==> config.mk <==
export PLATFORM = asap7
export DESIGN_NAME = rt_request_initiator
export DESIGN_NICKNAME = d
export VERILOG_FILES = /design/src/rtl/rt_request_initiator.sv
export SDC_FILE = /design/constraint.sdc
export NUM_CORES = 1
export LEC_CHECK = 0
export BUFFER_PORTS_ARGS = -buffer_cell BUFx2_ASAP7_75t_R
export CAP_MARGIN = 20
export CORE_AREA = 1.5 1.5 5.6 5.8
export CORNER = TC
export CTS_BUF_LIST = BUFx2_ASAP7_75t_R
export DETAILED_ROUTE_END_ITERATION = 10
export DIE_AREA = 0 0 7.1 7.3
export GPL_ROUTABILITY_DRIVEN = 0
export PLACE_DENSITY_LB_ADDON = 0.2
export SYNTH_ARGS = -nofsm -noshare
export SYNTH_HDL_FRONTEND = slang
export SYNTH_SLANG_ARGS = --single-unit
export TNS_END_PERCENT = 100
==> constraint.sdc <==
# times in ps, capacitances in fF
create_clock -name clk -period 280 [get_ports clk]
set_clock_uncertainty 20 [all_clocks]
set_input_delay 70 -clock clk [delete_from_list [all_inputs] [get_ports clk]]
set_output_delay 70 -clock clk [all_outputs]
set_load 0.5 [all_outputs]
==> src/rtl/rt_request_initiator.sv <==
// Request/grant initiator: bounded-wait requests up to a transaction budget.
// Optional single retry per transaction when RT_INIT_RETRY_EN is defined.
module rt_request_initiator #(
  parameter int BUDGET   = 3,
  parameter int MAX_WAIT = 2,
  parameter int CW       = 3
) (
  input  logic          clk,
  input  logic          rst,
  input  logic          start,
  input  logic          ack,
  output logic          req,
  output logic          rt_get,
  output logic          busy,
  output logic          done,
  output logic          error,
  output logic [CW-1:0] served
);

  typedef enum logic [2:0] {
    S_IDLE  = 3'd0,
    S_REQ   = 3'd1,
    S_DONE  = 3'd2,
    S_ERR   = 3'd3,
    S_RETRY = 3'd4
  } state_t;

  localparam logic [CW-1:0] LAST_WAIT = CW'(MAX_WAIT);
  localparam logic [CW-1:0] LAST_TXN  = CW'(BUDGET - 1);

  state_t        state_q;
  state_t        state_d;
  logic [CW-1:0] wait_q;
  logic [CW-1:0] served_q;
  logic          timeout;
  logic          last_txn;
  logic          in_req;

  assign in_req   = (state_q == S_REQ);
  assign timeout  = (wait_q == LAST_WAIT);
  assign last_txn = (served_q == LAST_TXN);

`ifdef RT_INIT_RETRY_EN
  logic retried_q;

  always_ff @(posedge clk) begin
    if (rst) begin
      retried_q <= 1'b0;
    end else if (in_req && ack) begin
      retried_q <= 1'b0;
    end else if (in_req && timeout) begin
      retried_q <= 1'b1;
    end
  end
`endif

  always_ff @(posedge clk) begin
    if (rst) begin
      state_q  <= S_IDLE;
      wait_q   <= '0;
      served_q <= '0;
    end else begin
      state_q <= state_d;
      if (in_req && !ack && !timeout) begin
        wait_q <= wait_q + 1'b1;
      end else begin
        wait_q <= '0;
      end
      // served only moves on an ack in REQ, so it stops at BUDGET
      if (in_req && ack) begin
        served_q <= served_q + 1'b1;
      end
    end
  end

  always_comb begin
    state_d = state_q;
    unique case (state_q)
      S_IDLE: begin
        if (ack) begin
          state_d = S_ERR;
        end else if (start) begin
          state_d = S_REQ;
        end
      end
      S_REQ: begin
        if (ack) begin
          state_d = last_txn ? S_DONE : S_IDLE;
        end else if (timeout) begin
`ifdef RT_INIT_RETRY_EN
          state_d = retried_q ? S_ERR : S_RETRY;
`else
          state_d = S_ERR;
`endif
        end
      end
      S_DONE: begin
        if (ack || start) begin
          state_d = S_ERR;
        end
      end
      S_ERR: begin
        state_d = S_ERR;
      end
`ifdef RT_INIT_RETRY_EN
      S_RETRY: begin
        state_d = ack ? S_ERR : S_REQ;
      end
`endif
      default: begin
        state_d = S_ERR;
      end
    endcase
  end

  always_comb begin
    req   = 1'b0;
    busy  = 1'b0;
    done  = 1'b0;
    error = 1'b0;
    unique case (1'b1)
      (state_q == S_REQ): begin
        req  = 1'b1;
        busy = 1'b1;
      end
      (state_q == S_RETRY): busy  = 1'b1;
      (state_q == S_DONE):  done  = 1'b1;
      (state_q == S_ERR):   error = 1'b1;
      default: ;
    endcase
  end

  assign rt_get = req;
  assign served = served_q;

endmodule

* Yosys cells after proc, flatten, opt, wreduce, memory -nomap -nowiden *
Index checks and enable logic that the tools add are counted.

word-level totals
  register bits after elaboration = 9
  word-level logic and storage cells = 36
  output and inout port bits = 8
  input port bits = 4

cells by class
  $add $sub $neg = 2
  reduce and logical (&&, ||, !) cells = 10
  bitwise operators = 1
  mux-type cells = 11
  eq/ne operators = 9

operator list
  cell                                            count
  2-to-1 mux 3 bit                                5
  == test 3 x 2 -> 1 bit (second input constant)  4
  one-hot mux 3 bit (3 select lines)              1
  adder 3 x 1 -> 3 bit (second input constant)    2
  != test 3 bit (second input constant)           2
  2-to-1 mux 1 bit                                4
  OR reduction 2 bit                              2
  == test 3 x 1 -> 1 bit (second input constant)  1
  == test 3 bit (second input constant)           1
  logical AND 1 bit                               3
  zero test 3 bit                                 1
  AND reduction 3 bit                             1
  zero test 1 bit                                 2
  2-to-1 mux 2 bit                                1
  != test 2 bit (second input constant)           1
  logical OR 1 bit                                1
  NOT 1 bit                                       1

* Logic depth before layout (Yosys ltp) *
Gate-level depths: netlist (run 1).

  depth after elaboration = 5
  depth in mapped cells = 4
  depth with buffers taken out = 4

* Least setup slack after synthesis (run 1) *
Ideal clock, no wire load.

  path kind = flip-flop to output port
  from = reg state_q[0]
  to = out req
  required time = 190.0 ps
  arrival = 126.5 ps
  path buffers = 1
  stages on the path, launching flop included = 4
  path slack = 63.5 ps
  cells stage by stage = DFFHQNx1 -> INVx1 -> AND2x2 -> BUFx2

on the way
  cells in the longest elaborated chain, start to end = 2

RTL lines
  item                    line  text
  start, declared         31    state_t state_q;
  start signal, assigned  63    state_q <= state_d;
  == test 3 x 1 -> 1 bit  122   (state_q == S_REQ): begin
  2-to-1 mux 1 bit        121   unique case (1'b1)
  end, declared           12    output logic req,

Every way passes these cells.

* Final worst setup path (run 1) *
  from = reg state_q[0]
  to = out busy

on the way
  cells in the longest elaborated chain, start to end = 3
  elaborated cells on any way between the ends = 4
  classes of those cells = 2 x eq/ne; 1 x mux; 1 x reduce/logical

RTL lines
  item                                                            line      text
  == test 3 x 1 -> 1 bit / == test 3 bit (equally long branches)  122, 126
  OR reduction 2 bit (no line) (*)                                --
  2-to-1 mux 1 bit (*)                                            121
  end, declared                                                   14        output logic busy,

Mark *: on every way between the ends. The rest lies on a longest branch, timed or not.

==> results by group, run 1 <==
Setup path
  – Crit path depth: 3
  – CP Max Fanout: 6
  – FF-to-FF path depth: 4
  – Cell chain of the critical path: INVx1, AND2x2, BUFx2
  – Capturing point of the worst reg2reg path: wait_q[2]
  – CP Launch Type: register
  – Worst path slowest cell: DFFHQNx1
  – Critical path class: register to output pin
  – Critical path startpoint: state_q[0]
  – Crit path buf inv count: 2
  – Endpoint class of the critical path: output pin
  – Reg2reg start: state_q[1]
  – Crit path max-delay family: flip-flops
  – CP endpoint: busy
  – CP required: 190 ps
  – Slowest stage delay, CP: 69 ps
  – R2r setup slk: 73 ps
  – Crit path DAT: 176 ps

Clock tree
  – Worst-skew pair later-pin latency: 37 ps
  – Post_cts resized: 0
  – CTS tree: done
  – Total CTS buffers: 3
  – Sink Count: 8
  – Max Root-Sink Buffers: 2
  – Clk slew on worst S/H paths: 16 ps
  – H-tree lvl count: 1
  – Post-CTS setup buffer count: 0
  – Hold Buf Count CTS: 0
  – Clk Tree Root Cell: BUFx2

Synth
  – Syn Nets: 48
  – Synth warn: 1
  – Count leader, synth: DFFHQNx1
  – Simple-Gate Fraction of Synth Area: 32.21%
  – Primary FF master, synth: DFFHQNx1
  – Top cell type's share of synthesized area: 41.56%
  – Main combinational cell family by area after synthesis: simple AND/OR/NAND/NOR gates
  – Distinct cells, synth: 18
  – #FFs+latches synth: 8
  – Post-synthesis xor/xnor area fraction: 9.091%
  – Cell Area, Synth: 5.613 um^2
  – Ranking of synthesized cells by area: DFFHQNx1 42%, AND2x2 7.8%, XNOR2x1 6.2%, AND3x1 4.7%, INVx1 4.7%
  – Sequential cell area fraction in the yosys report: 41.56%
  – Adder-cell area share of the yosys netlist: 0%
  – Count of mapped cells out of synthesis: 44
  – Post-synthesis compound-gate area fraction: 7.792%
  – Synth top cells by count: 8 x DFFHQNx1, 6 x INVx1, 5 x AND2x2
  – Top cell type by total area after synthesis: DFFHQNx1
  – Post-synth ARST share: 0%
  – Mean Syn Cell Area: 0.1276 um^2

Power
  – Net Switching: 17.41 uW
  – Clock power frac: 31.5%
  – Internal Power: 52.62 uW
  – Leak: 6.322 nW
  – Sw Share: 24.86%
  – Sequential share of power: 53.8%
  – Peak supply drop: 1.809 mV
  – Logic gate share of total power: 14.7%
  – PwrDens: 9512 nW/um^2

Drt
  – DR vias/cell: 4.430
  – DRT Pass-1 Iters: 2
  – Detailed Route Iter0 Violations: 1
  – DRT antenna net count: 0
  – WL/cell: 1.081 um
  – M3 routed WL: 32 um
  – M4 Wirelength: 7 um
  – WL M2: 51 um
  – Detailed Route WL: 93 um
  – DR top layer: M5
  – Vias post-DR: 381
  – DRC viols: 0

Placed design
  – Placed cells: 83
  – Placed Instance Area: 7.144 um^2
  – Port bufs: 11
  – Post-DP HPWL: 75.40 um

Floorplan
  – Initial Util: 34.22%
  – Die area: 51.83 um^2
  – Core region area: 16.40 um^2
  – Cell Rows: 15
  – Die X: 7.100 um
  – Die Span Y: 7.300 um
  – IO Pins: 12

Finish
  – Post-Layout Cell Count: 86
  – Final instance area: 7.363 um^2
  – Area taken by multi-input logic gates: 2.756 um^2
  – ANT cells: 0
  – Fin util: 44.89%
  – Fillers: 85
  – Register Area: 2.333 um^2
  – Final net count: 62
  – Fraction of layout cells with a size suffix above 1: 48.21%
  – Area delta synth->final: 31.18%

Timing
  – Final hold vios: 0
  – Tmin final: 266.3 ps
  – Max_slew headroom: 84.04%
  – Final setup TNS: 0 ps
  – Final Hold Slack: 47.58 ps
  – RSZ-0062 raised after global routing: no
  – Final setup viols: 0
  – Fmax: 3756 MHz
  – Final Slew Violations: 0
  – Worst slew pin tran: 51.07 ps
  – Final Cycle Share: 95.10%

Hold path
  – Min-delay src: rst
  – Min-Delay Path Class: input pin to register
  – Worst hold stages: 3

Run
  – Max Cap Violations: 0

Outcome
  – Status: finished clean

Global route
  – Number of global-route vias before repair: 375
  – Largest net degree at the start of global routing: 7
  – Total track usage: 2.478%
  – First-pass GRT wire length: 156 um
  – Total gr overflow: 0
-- state kept, by name (all words and copies together) (netlist names) --
signal,count
served,3
wait_q,3
state_q,2
-- worst min path at each step --
stage                       to  slack [ps]
finish              state_q[0]          48
global placement     wait_q[2]          51
CTS                 state_q[0]          48
floorplan            wait_q[2]          48
global route        state_q[0]          49
detailed placement   wait_q[2]          50
-- power by group through the flow --
stage	logic [mW]	clock network (mW)	registers [mW]
after floorplan	0.00739	0	0.0385
after global placement	0.0105	0	0.0387
after detailed placement	0.0104	0	0.0387
after CTS	0.0105	0.0224	0.0377
after global routing	0.0109	0.0239	0.0377
final	0.0103	0.0220	0.0377
-- tightest hold or removal path, delay by kind of cell --
| kind | cells | cell delay (ps) |
|---|---|---|
| AND/OR/NAND/NOR | 1 | 19 |
| buffers and inverters | 2 | 29 |
-- kinds of logic (layout without fill, tap and decap cells) --
logic type                Yosys count  count (layout)
and+or+nand+nor                    19              19
buffers and inverters              10              22
DFF                                 8               8
xor gates and xnor gates            3               3
AOI/OAI and AO/OA                   4               4
-- metal layers --
layer,up-vias,track usage (%)
M5,0,1.187
M1,161,-
M4,4,1.703
M6,0,0
M3,24,3.594
M2,192,5.829
M7,-,0
-- cell type report --
class                           instances  share of cell area [%]
Multi-Input combinational cell         26                   37.43
Sequential cell                         8                   31.68
Timing Repair Buffer                   11                   10.89
Tap cell                               30                   11.88
Clock buffer                            3                   2.970
Inverter                                8                   5.149
-- placed cells by master (no fill, tap or decap), drive strengths merged --
cell    Yosys  routed
XOR2        1       1
OAI21       2       2
OR3         3       3
INV         8       8
OA211       1       1
AND3        5       5
BUF         2      14
AND2        6       6
OR5         1       1
NOR2        2       2
OR4         1       1
XNOR2       2       2
DFFHQN      8       8
AO21        1       1
NAND2       1       1
-- through the flow --
step           worst slack (ps)  total power, mW
6_report                  13.73          0.07003
3_5_place_dp              52.20          0.04916
4_1_cts                   12.22          0.07061
3_3_place_gp              52.72          0.04921
2_1_floorplan             63.54          0.04589
5_1_grt                   5.800          0.07258
(Power assumes the default switching activity.)
==> run 2: changes to the inputs <==
--- a/config.mk
+++ b/config.mk
@@ -6,14 +6,14 @@
 export NUM_CORES = 1
 export LEC_CHECK = 0
 export BUFFER_PORTS_ARGS = -buffer_cell BUFx2_ASAP7_75t_R
-export CAP_MARGIN = 20
+export CAP_MARGIN = 15
 export CORE_AREA = 1.5 1.5 5.6 5.8
 export CORNER = TC
 export CTS_BUF_LIST = BUFx2_ASAP7_75t_R
 export DETAILED_ROUTE_END_ITERATION = 10
 export DIE_AREA = 0 0 7.1 7.3
 export GPL_ROUTABILITY_DRIVEN = 0
-export PLACE_DENSITY_LB_ADDON = 0.2
+export PLACE_DENSITY = 0.64
 export SYNTH_ARGS = -nofsm -noshare
 export SYNTH_HDL_FRONTEND = slang
 export SYNTH_SLANG_ARGS = --single-unit
==> results by group, run 2 (synthesis gave the netlist of run 1 again) <==
Outcome
  – Status: finished clean

Finish
  – ANT cells: 0 (unchanged)
  – Most frequent cells in the layout: 14 x BUFx2, 8 x DFFHQNx1, 6 x INVx1, 5 x AND2x2
  – Fraction of layout cells with a size suffix above 1: 48.21% (unchanged)
  – Area delta synth->final: 31.18% (unchanged)
  – Fin util: 44.89% (unchanged)
  – Fillers: 82 (-3.5%)
  – Final net count: 62 (unchanged)
  – Final instance area: 7.363 um^2 (unchanged)
  – Commonest non-fill, non-tap cell in the layout: BUFx2

Drt
  – WL/cell: 1.047 um (-3.2%)
  – DRC viols: 0 (unchanged)
  – Detailed Route Iter0 Violations: 21 (+20)
  – Detailed Route WL: 90 um (-3.2%)
  – Vias post-DR: 381 (unchanged)
  – DR vias/cell: 4.430 (unchanged)
  – DRT antenna net count: 0 (unchanged)
  – DRT Pass-1 Iters: 2 (unchanged)

Floorplan
  – Die Span Y: 7.300 um (unchanged)
  – Die X: 7.100 um (unchanged)
  – Core region area: 16.40 um^2 (unchanged)
  – Die area: 51.83 um^2 (unchanged)
  – IO Pins: 12 (unchanged)
  – Cell Rows: 15 (unchanged)
  – Initial Util: 34.22% (unchanged)

Clock tree
  – Total CTS buffers: 3 (unchanged)
  – Post-CTS setup buffer count: 0 (unchanged)
  – Worst-skew pair later-pin latency: 37 ps (about the same)
  – Clk slew on worst S/H paths: 15 ps (about the same)
  – Clk Tree Root Cell: BUFx2
  – H-tree lvl count: 1 (unchanged)
  – Sink Count: 8 (unchanged)
  – Hold Buf Count CTS: 0 (unchanged)
  – Max Root-Sink Buffers: 2 (unchanged)
  – Post_cts resized: 0 (unchanged)
  – CTS tree: done

Hold path
  – Min-Delay Path Class: input pin to register

Setup path
  – Crit path DAT: 175 ps (about the same)
  – CP Max Fanout: 6 (unchanged)
  – CP Launch Type: register
  – Critical path class: register to output pin
  – CP required: 190 ps (about the same)
  – R2r setup slk: 74 ps (about the same)
  – Endpoint class of the critical path: output pin

Global route
  – M4 Usage GRT: 0.8110% (-0.89 points)
  – First-pass GRT wire length: 146 um (-6.4%)
  – M2 Use GR: 5.544% (-0.28 points)
  – GR Util M3: 3.405% (-0.19 points)
  – Total track usage: 2.364% (-0.11 points)
  – Number of global-route vias before repair: 356 (-5.1%)
  – Grt peak-use layer: M2
  – Largest net degree at the start of global routing: 7 (unchanged)
  – Total gr overflow: 0 (unchanged)

Power
  – Peak supply drop: 2.773 mV (+53%)
  – Sw Share: 24.40% (-0.46 points)
  – PwrDens: 9456 nW/um^2 (-0.58%)
  – Clock power frac: 31.1% (-0.4 points)
  – Logic gate share of total power: 14.7% (about the same)
  – Leak: 6.322 nW (unchanged)
  – Net Switching: 16.99 uW (-2.4%)
  – Sequential share of power: 54.2% (+0.4 points)
  – Internal Power: 52.63 uW (about the same)

Timing
  – Final setup TNS: 0 ps (unchanged)
  – Fmax: 3770 MHz (+0.40%)
  – Final setup viols: 0 (unchanged)
  – Final Slew Violations: 0 (unchanged)
  – Final Cycle Share: 94.72% (-0.37 points)
  – Tmin final: 265.2 ps (-1.049 ps)
  – Final Hold Slack: 47.61 ps (+0.03940 ps)
  – Worst slew pin tran: 49.46 ps (-1.613 ps)
  – Max_slew headroom: 84.54% (+0.50 points)
  – Final hold vios: 0 (unchanged)
  – RSZ-0062 raised after global routing: no

Placed design
  – Post-DP HPWL: 71.20 um (-5.6%)
  – Port bufs: 11 (unchanged)
  – Placed Instance Area: 7.144 um^2 (unchanged)

Run
  – Max Cap Violations: 0 (unchanged)
-- run 2: power by group through the flow --
stage	Combinational [mW]	Clock, mW	Sequential [mW]
global placement	0.0104	0	0.0388
global route	0.0109	0.0239	0.0377
CTS	0.0104	0.0221	0.0377
finish	0.0103	0.0216	0.0377
floorplan	0.00739	0	0.0385
detailed placement	0.0104	0	0.0387
-- run 2: through the flow --
stage	power, mW	setup slack, ps	cells
global route	0.07258	6.778	86
detailed placement	0.04911	53.36	83
global placement	0.04916	53.10	83
finish	0.06962	14.78	86
CTS	0.07029	13.93	86
floorplan	0.04589	63.54	44
-- run 2: area by class of cell --
| type | count | area [um^2] | area share (%) |
|---|---|---|---|
| Clock buffer | 3 | 0.2187 | 2.970 |
| Inverter | 8 | 0.3791 | 5.149 |
| Multi-Input combinational cell | 26 | 2.756 | 37.43 |
| Sequential cell | 8 | 2.333 | 31.68 |
| Tap cell | 30 | 0.8748 | 11.88 |
| Timing Repair Buffer | 11 | 0.8019 | 10.89 |
-- run 2: per-layer routing --
metal  vias up  wire length (um)
M5           0                 4
M3          21                33
M7           -                 0
M2         194                44
M4           6                 7
M6           0                 0
M1         160                 -
-- run 2: final timing paths --
check                   from  cells past startpoint         end
setup reg to reg  state_q[1]                      4   wait_q[2]
hold reg to reg    served[1]                      2   served[1]
hold / removal           rst                      3  state_q[0]
setup / recovery  state_q[0]                      3      rt_get
-- run 2: critical path, stage by stage (launching register included) --
cell,delay (ps)
DFFHQNx1,68
INVx1,25
AND2x2,27
BUFx2,18
==> run 3: changes to the inputs <==
--- a/config.mk
+++ b/config.mk
@@ -5,6 +5,7 @@
 export SDC_FILE = /design/constraint.sdc
 export NUM_CORES = 1
 export LEC_CHECK = 0
+export ABC_AREA = 1
 export BUFFER_PORTS_ARGS = -buffer_cell BUFx2_ASAP7_75t_R
 export CAP_MARGIN = 15
 export CORE_AREA = 1.5 1.5 5.6 5.8
@@ -13,7 +14,7 @@
 export DETAILED_ROUTE_END_ITERATION = 10
 export DIE_AREA = 0 0 7.1 7.3
 export GPL_ROUTABILITY_DRIVEN = 0
-export PLACE_DENSITY = 0.64
+export PLACE_DENSITY = 0.8
 export SYNTH_ARGS = -nofsm -noshare
 export SYNTH_HDL_FRONTEND = slang
 export SYNTH_SLANG_ARGS = --single-unit
==> results by group, run 3 <==
Setup path
  – CP Max Fanout: 4 (-2)
  – R2r setup slk: 86 ps (+12 ps)
  – Endpoint class of the critical path: output pin
  – CP Launch Type: register
  – FF-to-FF path depth: 4 (unchanged)
  – Crit path DAT: 179 ps (+4 ps)
  – Reg2reg start: state_q[0]
  – Capturing point of the worst reg2reg path: wait_q[2]
  – CP required: 190 ps (about the same)
  – Critical path class: register to output pin

Synth
  – Primary FF master, synth: DFFHQNx1
  – Synth warn: 1 (unchanged)
  – Count leader, synth: INVx1
  – Ranking of synthesized cells by area: DFFHQNx1 29%, NOR2x1 8.6%, NAND2x1 7.6%, NAND3x2 7.2%, OAI21x1 7.2%
  – #FFs+latches synth: 8 (unchanged)
  – Top cell type's share of synthesized area: 28.83% (-13 points)
  – Post-synth ARST share: 0% (unchanged)
  – Mean Syn Cell Area: 0.1327 um^2 (+4.0%)
  – Distinct cells, synth: 18 (unchanged)
  – Cell Area, Synth: 8.092 um^2 (+44%)
  – Count of mapped cells out of synthesis: 61 (+39%)
  – Sequential cell area fraction in the yosys report: 28.83% (-13 points)
  – Syn Nets: 65 (+35%)
  – Top cell type by total area after synthesis: DFFHQNx1
  – Synth top cells by count: 9 x INVx1, 8 x DFFHQNx1, 8 x NOR2x1

Floorplan
  – IO Pins: 12 (unchanged)
  – Die X: 7.100 um (unchanged)
  – Initial Util: 49.34% (+15 points)
  – Die area: 51.83 um^2 (unchanged)
  – Cell Rows: 15 (unchanged)
  – Die Span Y: 7.300 um (unchanged)
  – Core region area: 16.40 um^2 (unchanged)

Timing
  – Final Cycle Share: 96.08% (+1.4 points)
  – Worst slew pin tran: 54.30 ps (+4.840 ps)
  – Final setup TNS: 0 ps (unchanged)
  – Max_slew headroom: 83.03% (-1.5 points)
  – Final Hold Slack: 30.95 ps (-16.67 ps)
  – Fmax: 3717 MHz (-1.4%)
  – Tmin final: 269.0 ps (+3.791 ps)
  – Final setup viols: 0 (unchanged)
  – Final hold vios: 0 (unchanged)
  – Final Slew Violations: 0 (unchanged)
  – RSZ-0062 raised after global routing: no

Drt
  – Detailed Route WL: 112 um (+24%)
  – WL M2: 48 um (+9.1%)
  – DRT Pass-1 Iters: 2 (unchanged)
  – DR vias/cell: 4.485 (+1.2%)
  – DRC viols: 0 (unchanged)
  – M3 routed WL: 50 um (+52%)
  – DRT antenna net count: 0 (unchanged)
  – Vias post-DR: 462 (+21%)
  – Detailed Route Iter0 Violations: 6 (-71%)
  – WL/cell: 1.087 um (+3.9%)
  – M4 Wirelength: 9 um (+29%)

Finish
  – Final net count: 79 (+27%)
  – Fillers: 94 (+15%)
  – ANT cells: 0 (unchanged)
  – Area delta synth->final: 20.18%
  – Commonest non-fill, non-tap cell in the layout: BUFx2
  – Area taken by multi-input logic gates: 4.695 um^2 (+70%)
  – Fraction of layout cells with a size suffix above 1: 35.62% (-13 points)
  – Register Area: 2.333 um^2 (unchanged)
  – Most frequent cells in the layout: 14 x BUFx2, 9 x INVx1, 8 x NOR2x1, 8 x DFFHQNx1, 7 x NAND2x1

Clock tree
  – Max Root-Sink Buffers: 2 (unchanged)
  – Post-CTS setup buffer count: 0 (unchanged)
  – H-tree lvl count: 1 (unchanged)
  – Clk slew on worst S/H paths: 16 ps (about the same)
  – Worst-skew pair later-pin latency: 38 ps (about the same)
  – Post_cts resized: 0 (unchanged)
  – Hold Buf Count CTS: 0 (unchanged)
  – Total CTS buffers: 3 (unchanged)
  – Sink Count: 8 (unchanged)
  – Clk Tree Root Cell: BUFx2
  – CTS tree: done

Placed design
  – Port bufs: 11 (unchanged)
  – Post-DP HPWL: 97.40 um (+37%)

Global route
  – Number of global-route vias before repair: 487 (+37%)
  – Total gr overflow: 0 (unchanged)
  – Total track usage: 3.169% (+0.81 points)
  – First-pass GRT wire length: 201 um (+38%)
  – Largest net degree at the start of global routing: 7 (unchanged)

Power
  – Leak: 7.645 nW (+21%)
  – Power Total: 89.07 uW (+28%)
  – Peak supply drop: 2.571 mV (-7.3%)
  – PwrDens: 9159 nW/um^2 (-3.1%)

Hold path
  – Hold EP: served[2]
  – Min-Delay Path Class: input pin to register
  – Min-delay src: rst
  – Worst hold stages: 2 (-1)

Run
  – Max Cap Violations: 0 (unchanged)

Outcome
  – Status: finished clean
==> run 3: worst max path at each step <==
stage                          start   end  slack, ps
after floorplan           state_q[0]   req         58
after global placement    state_q[0]  busy         56
after detailed placement  state_q[0]  busy         52
after CTS                 state_q[0]  busy          9
after global routing      state_q[0]  busy          3
final                     state_q[0]   req         11
==> run 3: layout make-up <==
cell class / count / area share [%]
inverter: 12 / 6.447
clock buffer: 3 / 2.249
timing repair buffer: 13 / 10.04
multi-input combinational: 37 / 48.28
tap: 30 / 8.996
sequential: 8 / 23.99
==> run 3: critical path, cell delays in order, from the launching register on <==
cell and delay [ps]:
DFFHQNx1 70, INVx6 16, NAND2x1 18, INVx1 16
BUFx2 21
==> run 3: cell families (layout without fill, tap and decap cells) <==
family | after synthesis | in the layout | share of synthesized area (%)
flip-flops | 8 | 8 | 28.83
buffers and inverters | 16 | 28 | 13.15
XOR/XNOR | 4 | 4 | 8.108
AND/OR/NAND/NOR | 24 | 24 | 37.12
AO/OA/AOI/OAI | 9 | 9 | 12.79
==> run 3: metrics by stage <==
step | util, % | instance area, um^2 | instances | setup WS (ps)
2_1_floorplan | - | 8.092 | 61 | 58.19
3_3_place_gp | 57.96 | 9.506 | 100 | 56.44
3_5_place_dp | 57.96 | 9.506 | 100 | 52.42
4_1_cts | 59.29 | 9.725 | 103 | 9.383
5_1_grt | 59.29 | 9.725 | 103 | 3.018
6_report | 59.29 | 9.725 | 103 | 10.99
==> run 3: power by group <==
group	switching [mW]	internal, mW	leakage [nW]	total (mW)
logic	0.0156	0.0112	5.66	0.0268
registers	0.00301	0.0372	1.78	0.0402
clock network	0.0111	0.0109	0.205	0.0220
total	0.0297	0.0593	7.64	0.0891
==> run 3: routing by layer <==
layer / track usage (%) / part of all wire (%) / vias to the layer above
M1: - / - / 205
M2: 6.368 / 43 / 237
M4: 2.352 / 8.0 / 5
M7: 0 / 0 / -
M6: 0 / 0 / 0
M5: 1.103 / 3.6 / 0
M3: 5.738 / 45 / 15
